<file path="config.mk">
export PLATFORM = asap7
export DESIGN_NAME = shift_unit
export DESIGN_NICKNAME = d
export VERILOG_FILES = /design/src/rtl/shift_unit.sv
export SDC_FILE = /design/constraint.sdc
export NUM_CORES = 1
export LEC_CHECK = 0
export BUFFER_PORTS_ARGS = -buffer_cell BUFx2_ASAP7_75t_R
export CAP_MARGIN = 20
export CORE_UTILIZATION = 55
export CORNER = BC
export CTS_CLUSTER_DIAMETER = 5
export DETAILED_ROUTE_END_ITERATION = 8
export PLACE_DENSITY = 0.72
export SYNTH_ARGS = -nofsm -noshare
export SYNTH_HDL_FRONTEND = slang
export SYNTH_SLANG_ARGS = --single-unit
</file>
<file path="constraint.sdc">
# times in ps, capacitances in fF
create_clock -name clk -period 320 [get_ports clk]
set_clock_uncertainty 10 [all_clocks]
set_input_delay 80 -clock clk [delete_from_list [all_inputs] [get_ports clk]]
set_output_delay 80 -clock clk [all_outputs]
set_load 0.5 [all_outputs]
</file>
<file path="src/rtl/shift_unit.sv">
// shift_unit: two-stage pipelined 2x-width shifter/rotator with valid/ready handshake.
//   Stage 1 extends the operand and applies the coarse shift (multiples of 8).
//   Stage 2 applies the fine shift (0..7) and holds the result.
// Ports:
//   clk, rst_n             clock, async active-low reset
//   in_valid/in_ready      request handshake
//   in_data [DATA_W]       operand
//   in_amount [AMT_W]      unsigned shift amount
//   in_mode [2]            00 expand-left, 01 logical-right, 10 arith-right, 11 rotate-left
//   out_valid/out_ready    result handshake
//   out_data [OUT_W]       result
//   out_sticky             OR of 1-bits lost off the window (only with SHIFT_UNIT_STICKY_EN)
// Build option: define SHIFT_UNIT_STICKY_EN to add the out_sticky port and its logic.
module shift_unit #(
  parameter  int unsigned DATA_W = 32,
  localparam int unsigned OUT_W  = 2 * DATA_W,
  localparam int unsigned AMT_W  = $clog2(OUT_W) + 1
) (
  input  logic               clk,
  input  logic               rst_n,
  input  logic               in_valid,
  output logic               in_ready,
  input  logic [DATA_W-1:0]  in_data,
  input  logic [AMT_W-1:0]   in_amount,
  input  logic [1:0]         in_mode,
  output logic               out_valid,
  input  logic               out_ready,
`ifdef SHIFT_UNIT_STICKY_EN
  output logic               out_sticky,
`endif
  output logic [OUT_W-1:0]   out_data
);

  localparam logic [1:0] MODE_SHL = 2'b00;
  localparam logic [1:0] MODE_SHR = 2'b01;
  localparam logic [1:0] MODE_SAR = 2'b10;
  localparam logic [1:0] MODE_ROL = 2'b11;
  localparam logic [OUT_W-1:0] ONES = '1;

  logic             s1_valid;
  logic [OUT_W-1:0] s1_data;
  logic [1:0]       s1_mode;
  logic [2:0]       s1_fine;

  logic             s2_load;
  logic [OUT_W-1:0] ext_c;
  logic [AMT_W-1:0] coarse_amt_c;
  logic [AMT_W-1:0] rot_amt_c;
  logic [OUT_W-1:0] coarse_c;
  logic [AMT_W-1:0] fine_back_c;
  logic [OUT_W-1:0] fine_c;

  // Stage 2 may load when empty or when its result leaves this cycle.
  assign s2_load  = !out_valid || out_ready;
  assign in_ready = !s1_valid || s2_load;

  // Stage 1: extend and coarse shift; rotate uses the amount modulo OUT_W.
  always_comb begin
    ext_c        = {{DATA_W{in_data[DATA_W-1] & (in_mode == MODE_SAR)}}, in_data};
    coarse_amt_c = {in_amount[AMT_W-1:3], 3'b000};
    rot_amt_c    = {1'b0, in_amount[AMT_W-2:3], 3'b000};
    coarse_c     = '0;
    case (in_mode)
      MODE_SHL: coarse_c = ext_c << coarse_amt_c;
      MODE_SHR: coarse_c = ext_c >> coarse_amt_c;
      MODE_SAR: coarse_c = OUT_W'($signed(ext_c) >>> coarse_amt_c);
      MODE_ROL: coarse_c = (ext_c << rot_amt_c) | (ext_c >> (AMT_W'(OUT_W) - rot_amt_c));
      default:  coarse_c = '0;
    endcase
  end

  // Stage 2: fine shift of 0..7 bits on the stage-1 contents.
  always_comb begin
    fine_back_c = AMT_W'(OUT_W) - AMT_W'(s1_fine);
    fine_c      = '0;
    case (s1_mode)
      MODE_SHL: fine_c = s1_data << s1_fine;
      MODE_SHR: fine_c = s1_data >> s1_fine;
      MODE_SAR: fine_c = OUT_W'($signed(s1_data) >>> s1_fine);
      MODE_ROL: fine_c = (s1_data << s1_fine) | (s1_data >> fine_back_c);
      default:  fine_c = '0;
    endcase
  end

  always_ff @(posedge clk or negedge rst_n) begin
    if (!rst_n) begin
      s1_valid <= 1'b0;
      s1_data  <= '0;
      s1_mode  <= '0;
      s1_fine  <= '0;
    end else if (in_ready) begin
      s1_valid <= in_valid;
      if (in_valid) begin
        s1_data <= coarse_c;
        s1_mode <= in_mode;
        s1_fine <= in_amount[2:0];
      end
    end
  end

  always_ff @(posedge clk or negedge rst_n) begin
    if (!rst_n) begin
      out_valid <= 1'b0;
      out_data  <= '0;
    end else if (s2_load) begin
      out_valid <= s1_valid;
      if (s1_valid) begin
        out_data <= fine_c;
      end
    end
  end

`ifdef SHIFT_UNIT_STICKY_EN
  logic s1_sticky;
  logic coarse_lost_c;
  logic fine_lost_c;

  // Lost bits: top bits for left shifts, bottom bits for right shifts, none for rotate.
  always_comb begin
    coarse_lost_c = 1'b0;
    case (in_mode)
      MODE_SHL: coarse_lost_c = |(ext_c & ~(ONES >> coarse_amt_c));
      MODE_SHR,
      MODE_SAR: coarse_lost_c = |(ext_c & ~(ONES << coarse_amt_c));
      default:  coarse_lost_c = 1'b0;
    endcase
  end

  always_comb begin
    fine_lost_c = 1'b0;
    case (s1_mode)
      MODE_SHL: fine_lost_c = |(s1_data & ~(ONES >> s1_fine));
      MODE_SHR,
      MODE_SAR: fine_lost_c = |(s1_data & ~(ONES << s1_fine));
      default:  fine_lost_c = 1'b0;
    endcase
  end

  always_ff @(posedge clk or negedge rst_n) begin
    if (!rst_n) begin
      s1_sticky <= 1'b0;
    end else if (in_ready && in_valid) begin
      s1_sticky <= coarse_lost_c;
    end
  end

  always_ff @(posedge clk or negedge rst_n) begin
    if (!rst_n) begin
      out_sticky <= 1'b0;
    end else if (s2_load && s1_valid) begin
      out_sticky <= s1_sticky | fine_lost_c;
    end
  end
`endif

endmodule

</file>
==> results.json, run 1 <==
{
  "status": "finished clean",
  "synth_largest_type_area_fraction_pct": 25.9,
  "dominant_combinational_cell_family_by_area_after_synthesis": "compound AO/OA/AOI/OAI gates",
  "rsz0062_at_grt": "no",
  "detail_routed_via_count_per_cell": 8.97,
  "timing_hold_violations_final": 0,
  "grt_start_max_net_pins": 93,
  "areaGrowthSynthToFinish_pct": 7.93,
  "postSynth.asyncResetShare_pct": 100,
  "synthCells": 1661,
  "worst_ep_required_time_ps": 358,
  "period_minus_slack_ps": 285,
  "timing.setup.critical_path_class": "flip-flop to flip-flop",
  "antenna_cells": 0,
  "max_clock_freq_mhz": 3500,
  "postSynth.topFlopCell": "DFFASRHQNx1",
  "final-setup-viol-count": 0,
  "gp_congestion": 0.645,
  "cts.repair.resized": 0,
  "maxSlewHeadroom_pct": 57.0,
  "synth-compound-area-share_pct": 42.6,
  "number_of_nets_in_the_final_layout": 1853,
  "timing.critical_path.fanout_max": 35,
  "synth_adder_area_share_pct": 0,
  "synth_simple_gate_area_share_pct": 21.8,
  "synth_top_area_cell": "DFFASRHQNx1",
  "layout-drive-gt1-share_pct": 41.0,
  "clkLatencyLatePin_ps": 66,
  "clock_path_buffers": 2,
  "worst-endpoint-arrival_ps": 323,
  "numPortBuffers": 110,
  "number_of_distinct_standard_cells_referenced_by_the_synthesized_netlist": 43,
  "first_global_vias": 14700,
  "cts-buffers-inserted": 17,
  "vdd_ir_drop_max_v": 0.00465,
  "dieWidth_um": 21.0,
  "post-cts-setup-buffers": 0,
  "core_area_um2": 352,
  "cts_tree": "built",
  "cts.sinks": 135,
  "design_area_um2": 213,
  "clkSlewWorstSetupHoldPaths_ps": 13,
  "wire_length_of_the_first_global_routing_pass_um": 8320,
  "postCtsHoldBufs": 0,
  "holdCritPathClass": "primary input to async pin",
  "preCtsSetupSlack_ps": 27.4,
  "initial_utilization_pct": 56.2,
  "row_count": 69,
  "post_synth.cell_area_avg_um2": 0.119,
  "wl_per_cell_um": 2.85,
  "route.detailed.drc": 0,
  "period_share_pct": 89.2,
  "wl_um": 5580,
  "finalSetupTns_ps": 0,
  "maxSlewViolCount": 0,
  "die_h_um": 21.0,
  "p_per_area_nw_per_um2": 15900,
  "wl_m3_um": 2700,
  "first_pass_iters": 4,
  "dp_hpwl_um": 4280,
  "postPlaceCellArea_um2": 208,
  "dieArea_um2": 439,
  "top_signal_layer_used": "M5",
  "synth.ff_latch_count": 135,
  "h-tree-depth": 4,
  "leakage_nw": 121,
  "post_synth_main_area_contributors": "DFFASRHQNx1, OA211x2, OA21x2",
  "num_vias": 17600,
  "synth_sequential_area_ratio_pct": 25.9,
  "m2Wirelength_um": 1880,
  "synth_xor_xnor_area_share_pct": 0.575,
  "cp-end-kind": "flip-flop",
  "crit_path_start_kind": "flip-flop",
  "m4_wire_len_um": 798,
  "antenna_violating_nets_post_route": 0,
  "grt_util_all_layers_pct": 15.1,
  "tightestPinTransition_ps": 137,
  "max-cap-violations": 0,
  "first_iteration_detailed_routing_drc_count": 819,
  "synth.cell_area_um2": 198,
  "grt_overflow_total": 0,
  "io_pins": 111,
  "cts-root-buf": "BUFx4",
  "finalWorstSetupSlack_ps": 34.6,
  "yosysWarningCount": 1
}
==> Yosys cell counts (4+ instances only) <==
| library cell | number |
|---|---|
| INVx1 | 116 |
| OR2x2 | 79 |
| AO22x1 | 9 |
| OR3x1 | 132 |
| BUFx6f | 4 |
| OA21x2 | 129 |
| OR4x1 | 19 |
| BUFx3 | 23 |
| AO21x1 | 145 |
| AO32x1 | 16 |
| NOR2x1 | 19 |
| OAI21x1 | 24 |
| NAND2x1 | 101 |
| AND4x1 | 16 |
| BUFx4f | 4 |
| XNOR2x2 | 4 |
| AOI22x1 | 41 |
| OA211x2 | 272 |
| DFFASRHQNx1 | 135 |
| AND3x1 | 58 |
| AOI21x1 | 85 |
| AO221x1 | 18 |
| OA22x2 | 9 |
| BUFx2 | 131 |
| AND2x2 | 47 |
==> cells in the final DEF (no fill, tap or decap), types with 6 or more instances in the layout <==
| cell type | n |
|---|---|
| AO32x1 | 16 |
| AND2x2 | 47 |
| BUFx10 | 16 |
| AO221x1 | 18 |
| AOI21x1 | 85 |
| OR3x1 | 132 |
| AND3x1 | 58 |
| INVx1 | 115 |
| BUFx3 | 31 |
| OR2x2 | 79 |
| BUFx6f | 17 |
| INVx5 | 6 |
| OA211x2 | 272 |
| NAND2x1 | 100 |
| OA21x2 | 129 |
| TIEHIx1 | 135 |
| AO21x1 | 145 |
| OA22x2 | 9 |
| NOR2x1 | 19 |
| AO22x1 | 9 |
| OR4x1 | 19 |
| OAI21x1 | 24 |
| AND4x1 | 16 |
| DFFASRHQNx1 | 135 |
| AOI22x1 | 41 |
| BUFx2 | 109 |
==> cell families (layout without fill, tap and decap cells) <==
family / after synthesis / count (layout)
DFF: 135 / 135
other: 1 / 135
AOI/OAI and AO/OA: 754 / 754
and+or+nand+nor: 481 / 481
xor gates and xnor gates: 7 / 7
buffers and inverters: 283 / 309
==> state kept, by name, summed over array words and instances, names as in the netlist <==
signal,count
out_data,64
s1_data,64
s1_fine,3
s1_mode,2
out_valid,1
s1_valid,1
==> power breakdown <==
part / internal [mW] / switching, mW
combinational: 0.890 / 0.818
clock: 0.395 / 0.293
sequential: 0.797 / 0.203
==> final cells by class <==
| cell class | instances | area (µm²) |
|---|---|---|
| Fill cell | 2053 | 139 |
| Multi-Input combinational cell | 1242 | 129 |
| Sequential cell | 135 | 51.2 |
| Timing Repair Buffer | 157 | 13.1 |
| Tie cell | 135 | 5.90 |
| Inverter | 120 | 5.37 |
| Clock buffer | 21 | 4.24 |
| Tap cell | 138 | 4.02 |
| Clock inverter | 11 | 1.04 |
==> routing by layer <==
metal  up-vias  global-route usage, %
M1        6295                      -
M2        9481                   36.1
M3        1652                   29.4
M4         147                   4.29
M5           0                   4.11
M6           0                      0
M7           -                      0
==> worst paths after layout <==
check                            start            to  slack (ps)  depth (start not counted)
hold reg to reg            out_data[4]   out_data[4]          29                          1
max in group asynchronous        rst_n  out_data[16]         206                          2
setup / recovery            s1_mode[1]  out_data[14]          35                          6
min in group clk             out_ready     out_valid          15                          2
hold / removal                   rst_n   s1_data[37]           7                          1
setup reg to reg            s1_mode[1]  out_data[14]          35                          6
==> worst max-delay path: stages (launching register included) <==
cell,delay (ps)
DFFASRHQNx1,61
NAND2x1,39
AND2x4,38
NAND2x1,43
OR3x1,31
OA211x2,27
AOI22x1,10
==> per-stage QoR <==
step | hold slack (ps) | utilization (%) | power, mW | std cells
5_1_grt | 4.55 | 60.6 | 3.49 | 1959
3_3_place_gp | 28.5 | 59.1 | 2.68 | 1927
4_1_cts | 5.97 | 60.6 | 3.38 | 1959
6_report | 7.49 | 60.6 | 3.40 | 1959
3_5_place_dp | 28.7 | 59.1 | 2.70 | 1927
2_1_floorplan | 27.2 | - | 2.39 | 1795
(Power assumes the default switching activity.)
==> run 2: changes to the inputs <==
Settings changed: PLACE_DENSITY 0.72 to 0.86.
==> run 2 against run 1 <==
Against the previous run:
- core utilization up 0.17 points
- routed wire length down 3.1%
- global-route usage down 0.61 points
- non-clock buffer count unchanged
- sequential share of layout area down 0.065 points
- flip-flop and latch count unchanged
- critical path type unchanged
- largest power group unchanged
==> results.json, run 2 (synthesis gave the netlist of run 1 again) <==
{
  "max-cap-violations": 0,
  "grt_start_max_net_pins": 81,
  "antenna_cells": 0,
  "h-tree-depth": 4,
  "postPlaceCellArea_um2": 208,
  "number_of_nets_in_the_final_layout": 1853,
  "worst-endpoint-arrival_ps": 338,
  "clkLatencyLatePin_ps": 64,
  "worst_hold_path_cell_count": 2,
  "leakage_nw": 121,
  "io_pins": 111,
  "design_area_um2": 214,
  "core_area_um2": 352,
  "final-setup-viol-count": 0,
  "postCtsHoldBufs": 0,
  "holdCritPathClass": "primary input to flip-flop",
  "reg_top3": "out_data x64, s1_data x64, s1_fine x3",
  "max_clock_freq_mhz": 3340,
  "period_share_pct": 93.5,
  "timing.setup.critical_path_class": "flip-flop to flip-flop",
  "cp-startpoint": "s1_mode[1]",
  "dieArea_um2": 439,
  "timing_hold_violations_final": 0,
  "row_count": 69,
  "tightestPinTransition_ps": 134,
  "antenna_violating_nets_post_route": 0,
  "cts-buffers-inserted": 17,
  "worst-r2r-cell-count": 7,
  "first_global_vias": 15100,
  "grt_util_all_layers_pct": 14.5,
  "die_h_um": 21.0,
  "areaGrowthSynthToFinish_pct": 8.23,
  "cts.sinks": 135,
  "cts-root-buf": "BUFx4",
  "endpoint_of_the_most_critical_setup_path": "out_data[35]",
  "worst_ep_required_time_ps": 359,
  "wire_length_of_the_first_global_routing_pass_um": 8120,
  "preCtsSetupSlack_ps": 30.4,
  "instances_no_fill": 1959,
  "ff2ff_setup_slack_ps": 21,
  "wl_per_cell_um": 2.76,
  "maxSlewHeadroom_pct": 58.0,
  "first_iteration_detailed_routing_drc_count": 807,
  "detail_routed_via_count_per_cell": 9.20,
  "numPortBuffers": 110,
  "first_pass_iters": 4,
  "crit_path_start_kind": "flip-flop",
  "p_per_area_nw_per_um2": 16100,
  "clock_path_buffers": 2,
  "worst_r2r_endpoint": "out_data[35]",
  "cts.repair.resized": 0,
  "r2r-start": "s1_mode[1]",
  "rsz0062_at_grt": "no",
  "layout_common_cells": "OA211x2, AO21x1, DFFASRHQNx1, TIEHIx1, OR3x1",
  "route.detailed.drc": 0,
  "timing.critical_path.fanout_max": 39,
  "finalSetupTns_ps": 0,
  "placedCellCount": 1927,
  "initial_utilization_pct": 56.2,
  "status": "finished clean",
  "postLayoutCoreUtil_pct": 60.8,
  "gp_congestion": 0.683,
  "period_minus_slack_ps": 299,
  "dp_hpwl_um": 4100,
  "post-cts-setup-buffers": 0,
  "wl_m3_um": 2610,
  "maxSlewViolCount": 0,
  "layout-drive-gt1-share_pct": 41.0,
  "vdd_ir_drop_max_v": 0.00573,
  "cp-end-kind": "flip-flop",
  "wl_um": 5410,
  "grt_overflow_total": 0,
  "m2Wirelength_um": 1610,
  "finalWorstSetupSlack_ps": 20.7,
  "dieWidth_um": 21.0,
  "m4_wire_len_um": 998,
  "clkSlewWorstSetupHoldPaths_ps": 13,
  "cts_tree": "built",
  "num_vias": 18000,
  "final_common_cell": "OA211x2"
}
run 2: stage by stage:
stage,hold slack (ps),power [mW]
final,13.2,3.44
after global placement,28.5,2.67
after CTS,11.6,3.41
after detailed placement,28.7,2.69
after floorplan,27.2,2.39
after global routing,10.6,3.52
run 2: power by group:
group | switching, mW | leakage (nW) | total [mW] | internal, mW
clock | 0.276 | 5.20 | 0.724 | 0.448
combinational | 0.816 | 99.8 | 1.71 | 0.897
sequential | 0.202 | 16.2 | 0.999 | 0.797
run 2: worst min path at each step:
| stage | startpoint | endpoint | slack (ps) |
|---|---|---|---|
| after floorplan | out_data[13] | out_data[13] | 27 |
| final | out_ready | out_valid | 13 |
| after global placement | out_data[62] | out_data[62] | 28 |
| after detailed placement | out_data[2] | out_data[2] | 29 |
| after global routing | out_ready | out_valid | 11 |
| after CTS | out_ready | out_valid | 12 |
run 2: routing by layer:
metal / global-route usage, % / part of all wire, % / vias up
M1: - / - / 6295
M2: 33.9 / 30 / 9324
M3: 28.7 / 48 / 2166
M4: 4.66 / 18 / 233
M5: 3.35 / 3.5 / 8
M6: 0 / 0.074 / 0
M7: 0 / 0 / -
run 2: cell type report:
type	instances	area, µm²
fillers	1783	138
multi-input cells	1242	129
flip-flops and latches	135	51.2
repair buffers	157	13.4
tie cells	135	5.90
inverters	120	5.37
clock buffers	25	5.00
well taps	138	4.02
clock inverters	7	0.627
run 2: critical path, stage by stage, from the launching register on:
cell and delay (ps):
DFFASRHQNx1 63, OR2x6 36, AND2x4 34, BUFx3 38
OR3x1 34, AO21x1 19, AND3x1 16, AOI21x1 10
==> run 3: changes to the inputs <==
Settings changed: RECOVER_POWER from default to 25.
==> run 3 against run 2 <==
Against the previous run:
- count of clock-buffer cells in the layout is the same
- core utilization about the same
- routed wire length is essentially flat
- register-to-register slack is essentially flat
- worst setup slack worse by 1.1 ps
- first-iteration DRC count is 2.7% higher
- combinational power is essentially flat
- fmax decreased by 0.36%
- flip-flop and latch count did not move
- highest routed layer unchanged
==> results.json, run 3 (synthesis gave the netlist of run 1 again) <==
{
  "initial_utilization_pct": 56.2,
  "core_area_um2": 352,
  "postCtsHoldBufs": 0,
  "crit_path_start_kind": "flip-flop",
  "first_pass_iters": 4,
  "cts.repair.resized": 0,
  "period_share_pct": 93.9,
  "tightestPinTransition_ps": 138,
  "antenna_violating_nets_post_route": 0,
  "worst_ep_required_time_ps": 358,
  "io_pins": 111,
  "cts.sinks": 135,
  "dieWidth_um": 21.0,
  "timing.critical_path.slowest_stage_cell": "DFFASRHQNx1",
  "clock_path_buffers": 2,
  "period_minus_slack_ps": 300,
  "design_power_total_mw": 3.43,
  "route.detailed.drc": 0,
  "p_per_area_nw_per_um2": 16100,
  "instances_no_fill": 1959,
  "grt_overflow_total": 0,
  "reg_top3": "out_data x64, s1_data x64, s1_fine x3",
  "vdd_ir_drop_max_v": 0.00577,
  "antenna_cells": 0,
  "post-cts-setup-buffers": 0,
  "grt_util_all_layers_pct": 14.5,
  "design_area_um2": 214,
  "detail_routed_via_count_per_cell": 9.17,
  "postLayoutCoreUtil_pct": 60.7,
  "numPortBuffers": 110,
  "die_h_um": 21.0,
  "gp_congestion": 0.683,
  "m4_wire_len_um": 975,
  "cts-root-buf": "BUFx4",
  "cts_tree": "built",
  "layout_common_cells": "OA211x2, AO21x1, DFFASRHQNx1, TIEHIx1, OR3x1",
  "crit_path_max_incr_delay_ps": 63,
  "wire_length_of_the_first_global_routing_pass_um": 8120,
  "top_signal_layer_used": "M6",
  "holdCritPathClass": "primary input to flip-flop",
  "status": "finished clean",
  "wl_m3_um": 2610,
  "clkLatencyLatePin_ps": 64,
  "layout-drive-gt1-share_pct": 41.0,
  "multiInputGateArea_um2": 129,
  "areaGrowthSynthToFinish_pct": 8.17,
  "final-setup-viol-count": 0,
  "finalSetupTns_ps": 0,
  "cp-end-kind": "flip-flop",
  "leakage_nw": 121,
  "maxSlewViolCount": 0,
  "layout.filler_cells": 1786,
  "m2Wirelength_um": 1630,
  "dieArea_um2": 439,
  "clkSlewWorstSetupHoldPaths_ps": 13,
  "max-cap-violations": 0,
  "timing_hold_violations_final": 0,
  "wl_um": 5410,
  "cts-buffers-inserted": 17,
  "first_iteration_detailed_routing_drc_count": 829,
  "placedCellCount": 1927,
  "dp_hpwl_um": 4100,
  "maxSlewHeadroom_pct": 56.9,
  "worst-endpoint-arrival_ps": 338,
  "h-tree-depth": 4,
  "rsz0062_at_grt": "no",
  "num_vias": 18000,
  "ff_latch_area_um2": 51.2,
  "grt_start_max_net_pins": 81,
  "timing.critical_path.cells": "OR2x6, AND2x4, BUFx3, OR3x1, AO21x1, AND3x1, AOI21x1",
  "postPlaceCellArea_um2": 208,
  "final_common_cell": "OA211x2",
  "wl_per_cell_um": 2.76,
  "first_global_vias": 15100,
  "timing.critical_path.fanout_max": 39,
  "number_of_nets_in_the_final_layout": 1853,
  "timing.setup.critical_path_class": "flip-flop to flip-flop",
  "max_clock_freq_mhz": 3330,
  "row_count": 69
}
[run 3: changes by cell type in the layout (fill, tap and decap cells not counted)]
cell    previous run  this run
BUFx2            109       113
BUFx3             27        24
BUFx6f            21        20
[run 3: report_power, final]
part           switching (mW)  internal, mW
combinational           0.816         0.896
sequential              0.202         0.797
clock                   0.275         0.448
[run 3: path summary, 6_finish.rpt]
kind / start / end / slack, ps / cells past startpoint
hold reg to reg: out_data[2] / out_data[2] / 29 / 1
setup reg to reg: s1_mode[1] / out_data[35] / 20 / 7
setup / recovery: s1_mode[1] / out_data[35] / 20 / 7
max in group asynchronous: rst_n / s1_fine[1] / 171 / 2
min in group asynchronous: rst_n / out_data[51] / 32 / 1
hold / removal: out_ready / out_valid / 14 / 2
[run 3: metrics by stage]
step                hold WS (ps)  worst slack [ps]
finish                      13.5              19.6
CTS                         11.6              37.9
global placement            28.5              34.0
detailed placement          28.7              30.4
floorplan                   27.2              64.6
global route                10.6              17.0
[run 3: layer usage]
| metal | up-vias | GRT usage (%) |
|---|---|---|
| M3 | 2117 | 28.7 |
| M6 | 0 | 0 |
| M7 | - | 0 |
| M5 | 11 | 3.35 |
| M1 | 6295 | - |
| M2 | 9349 | 33.9 |
| M4 | 193 | 4.66 |
[run 3: area by class of cell]
cell class	count	area share, %
multi-input cells	1242	60.1
flip-flops and latches	135	23.9
clock inverters	7	0.293
inverters	120	2.51
repair buffers	157	6.20
clock buffers	25	2.34
tie cells	135	2.76
well taps	138	1.88
[run 3: worst max-delay path, delay by kind of cell, from the launching register on]
family          cells  cell delay, ps
compound gates      2              29
simple gates        4             117
flops               1              63
buf+inv             1              39
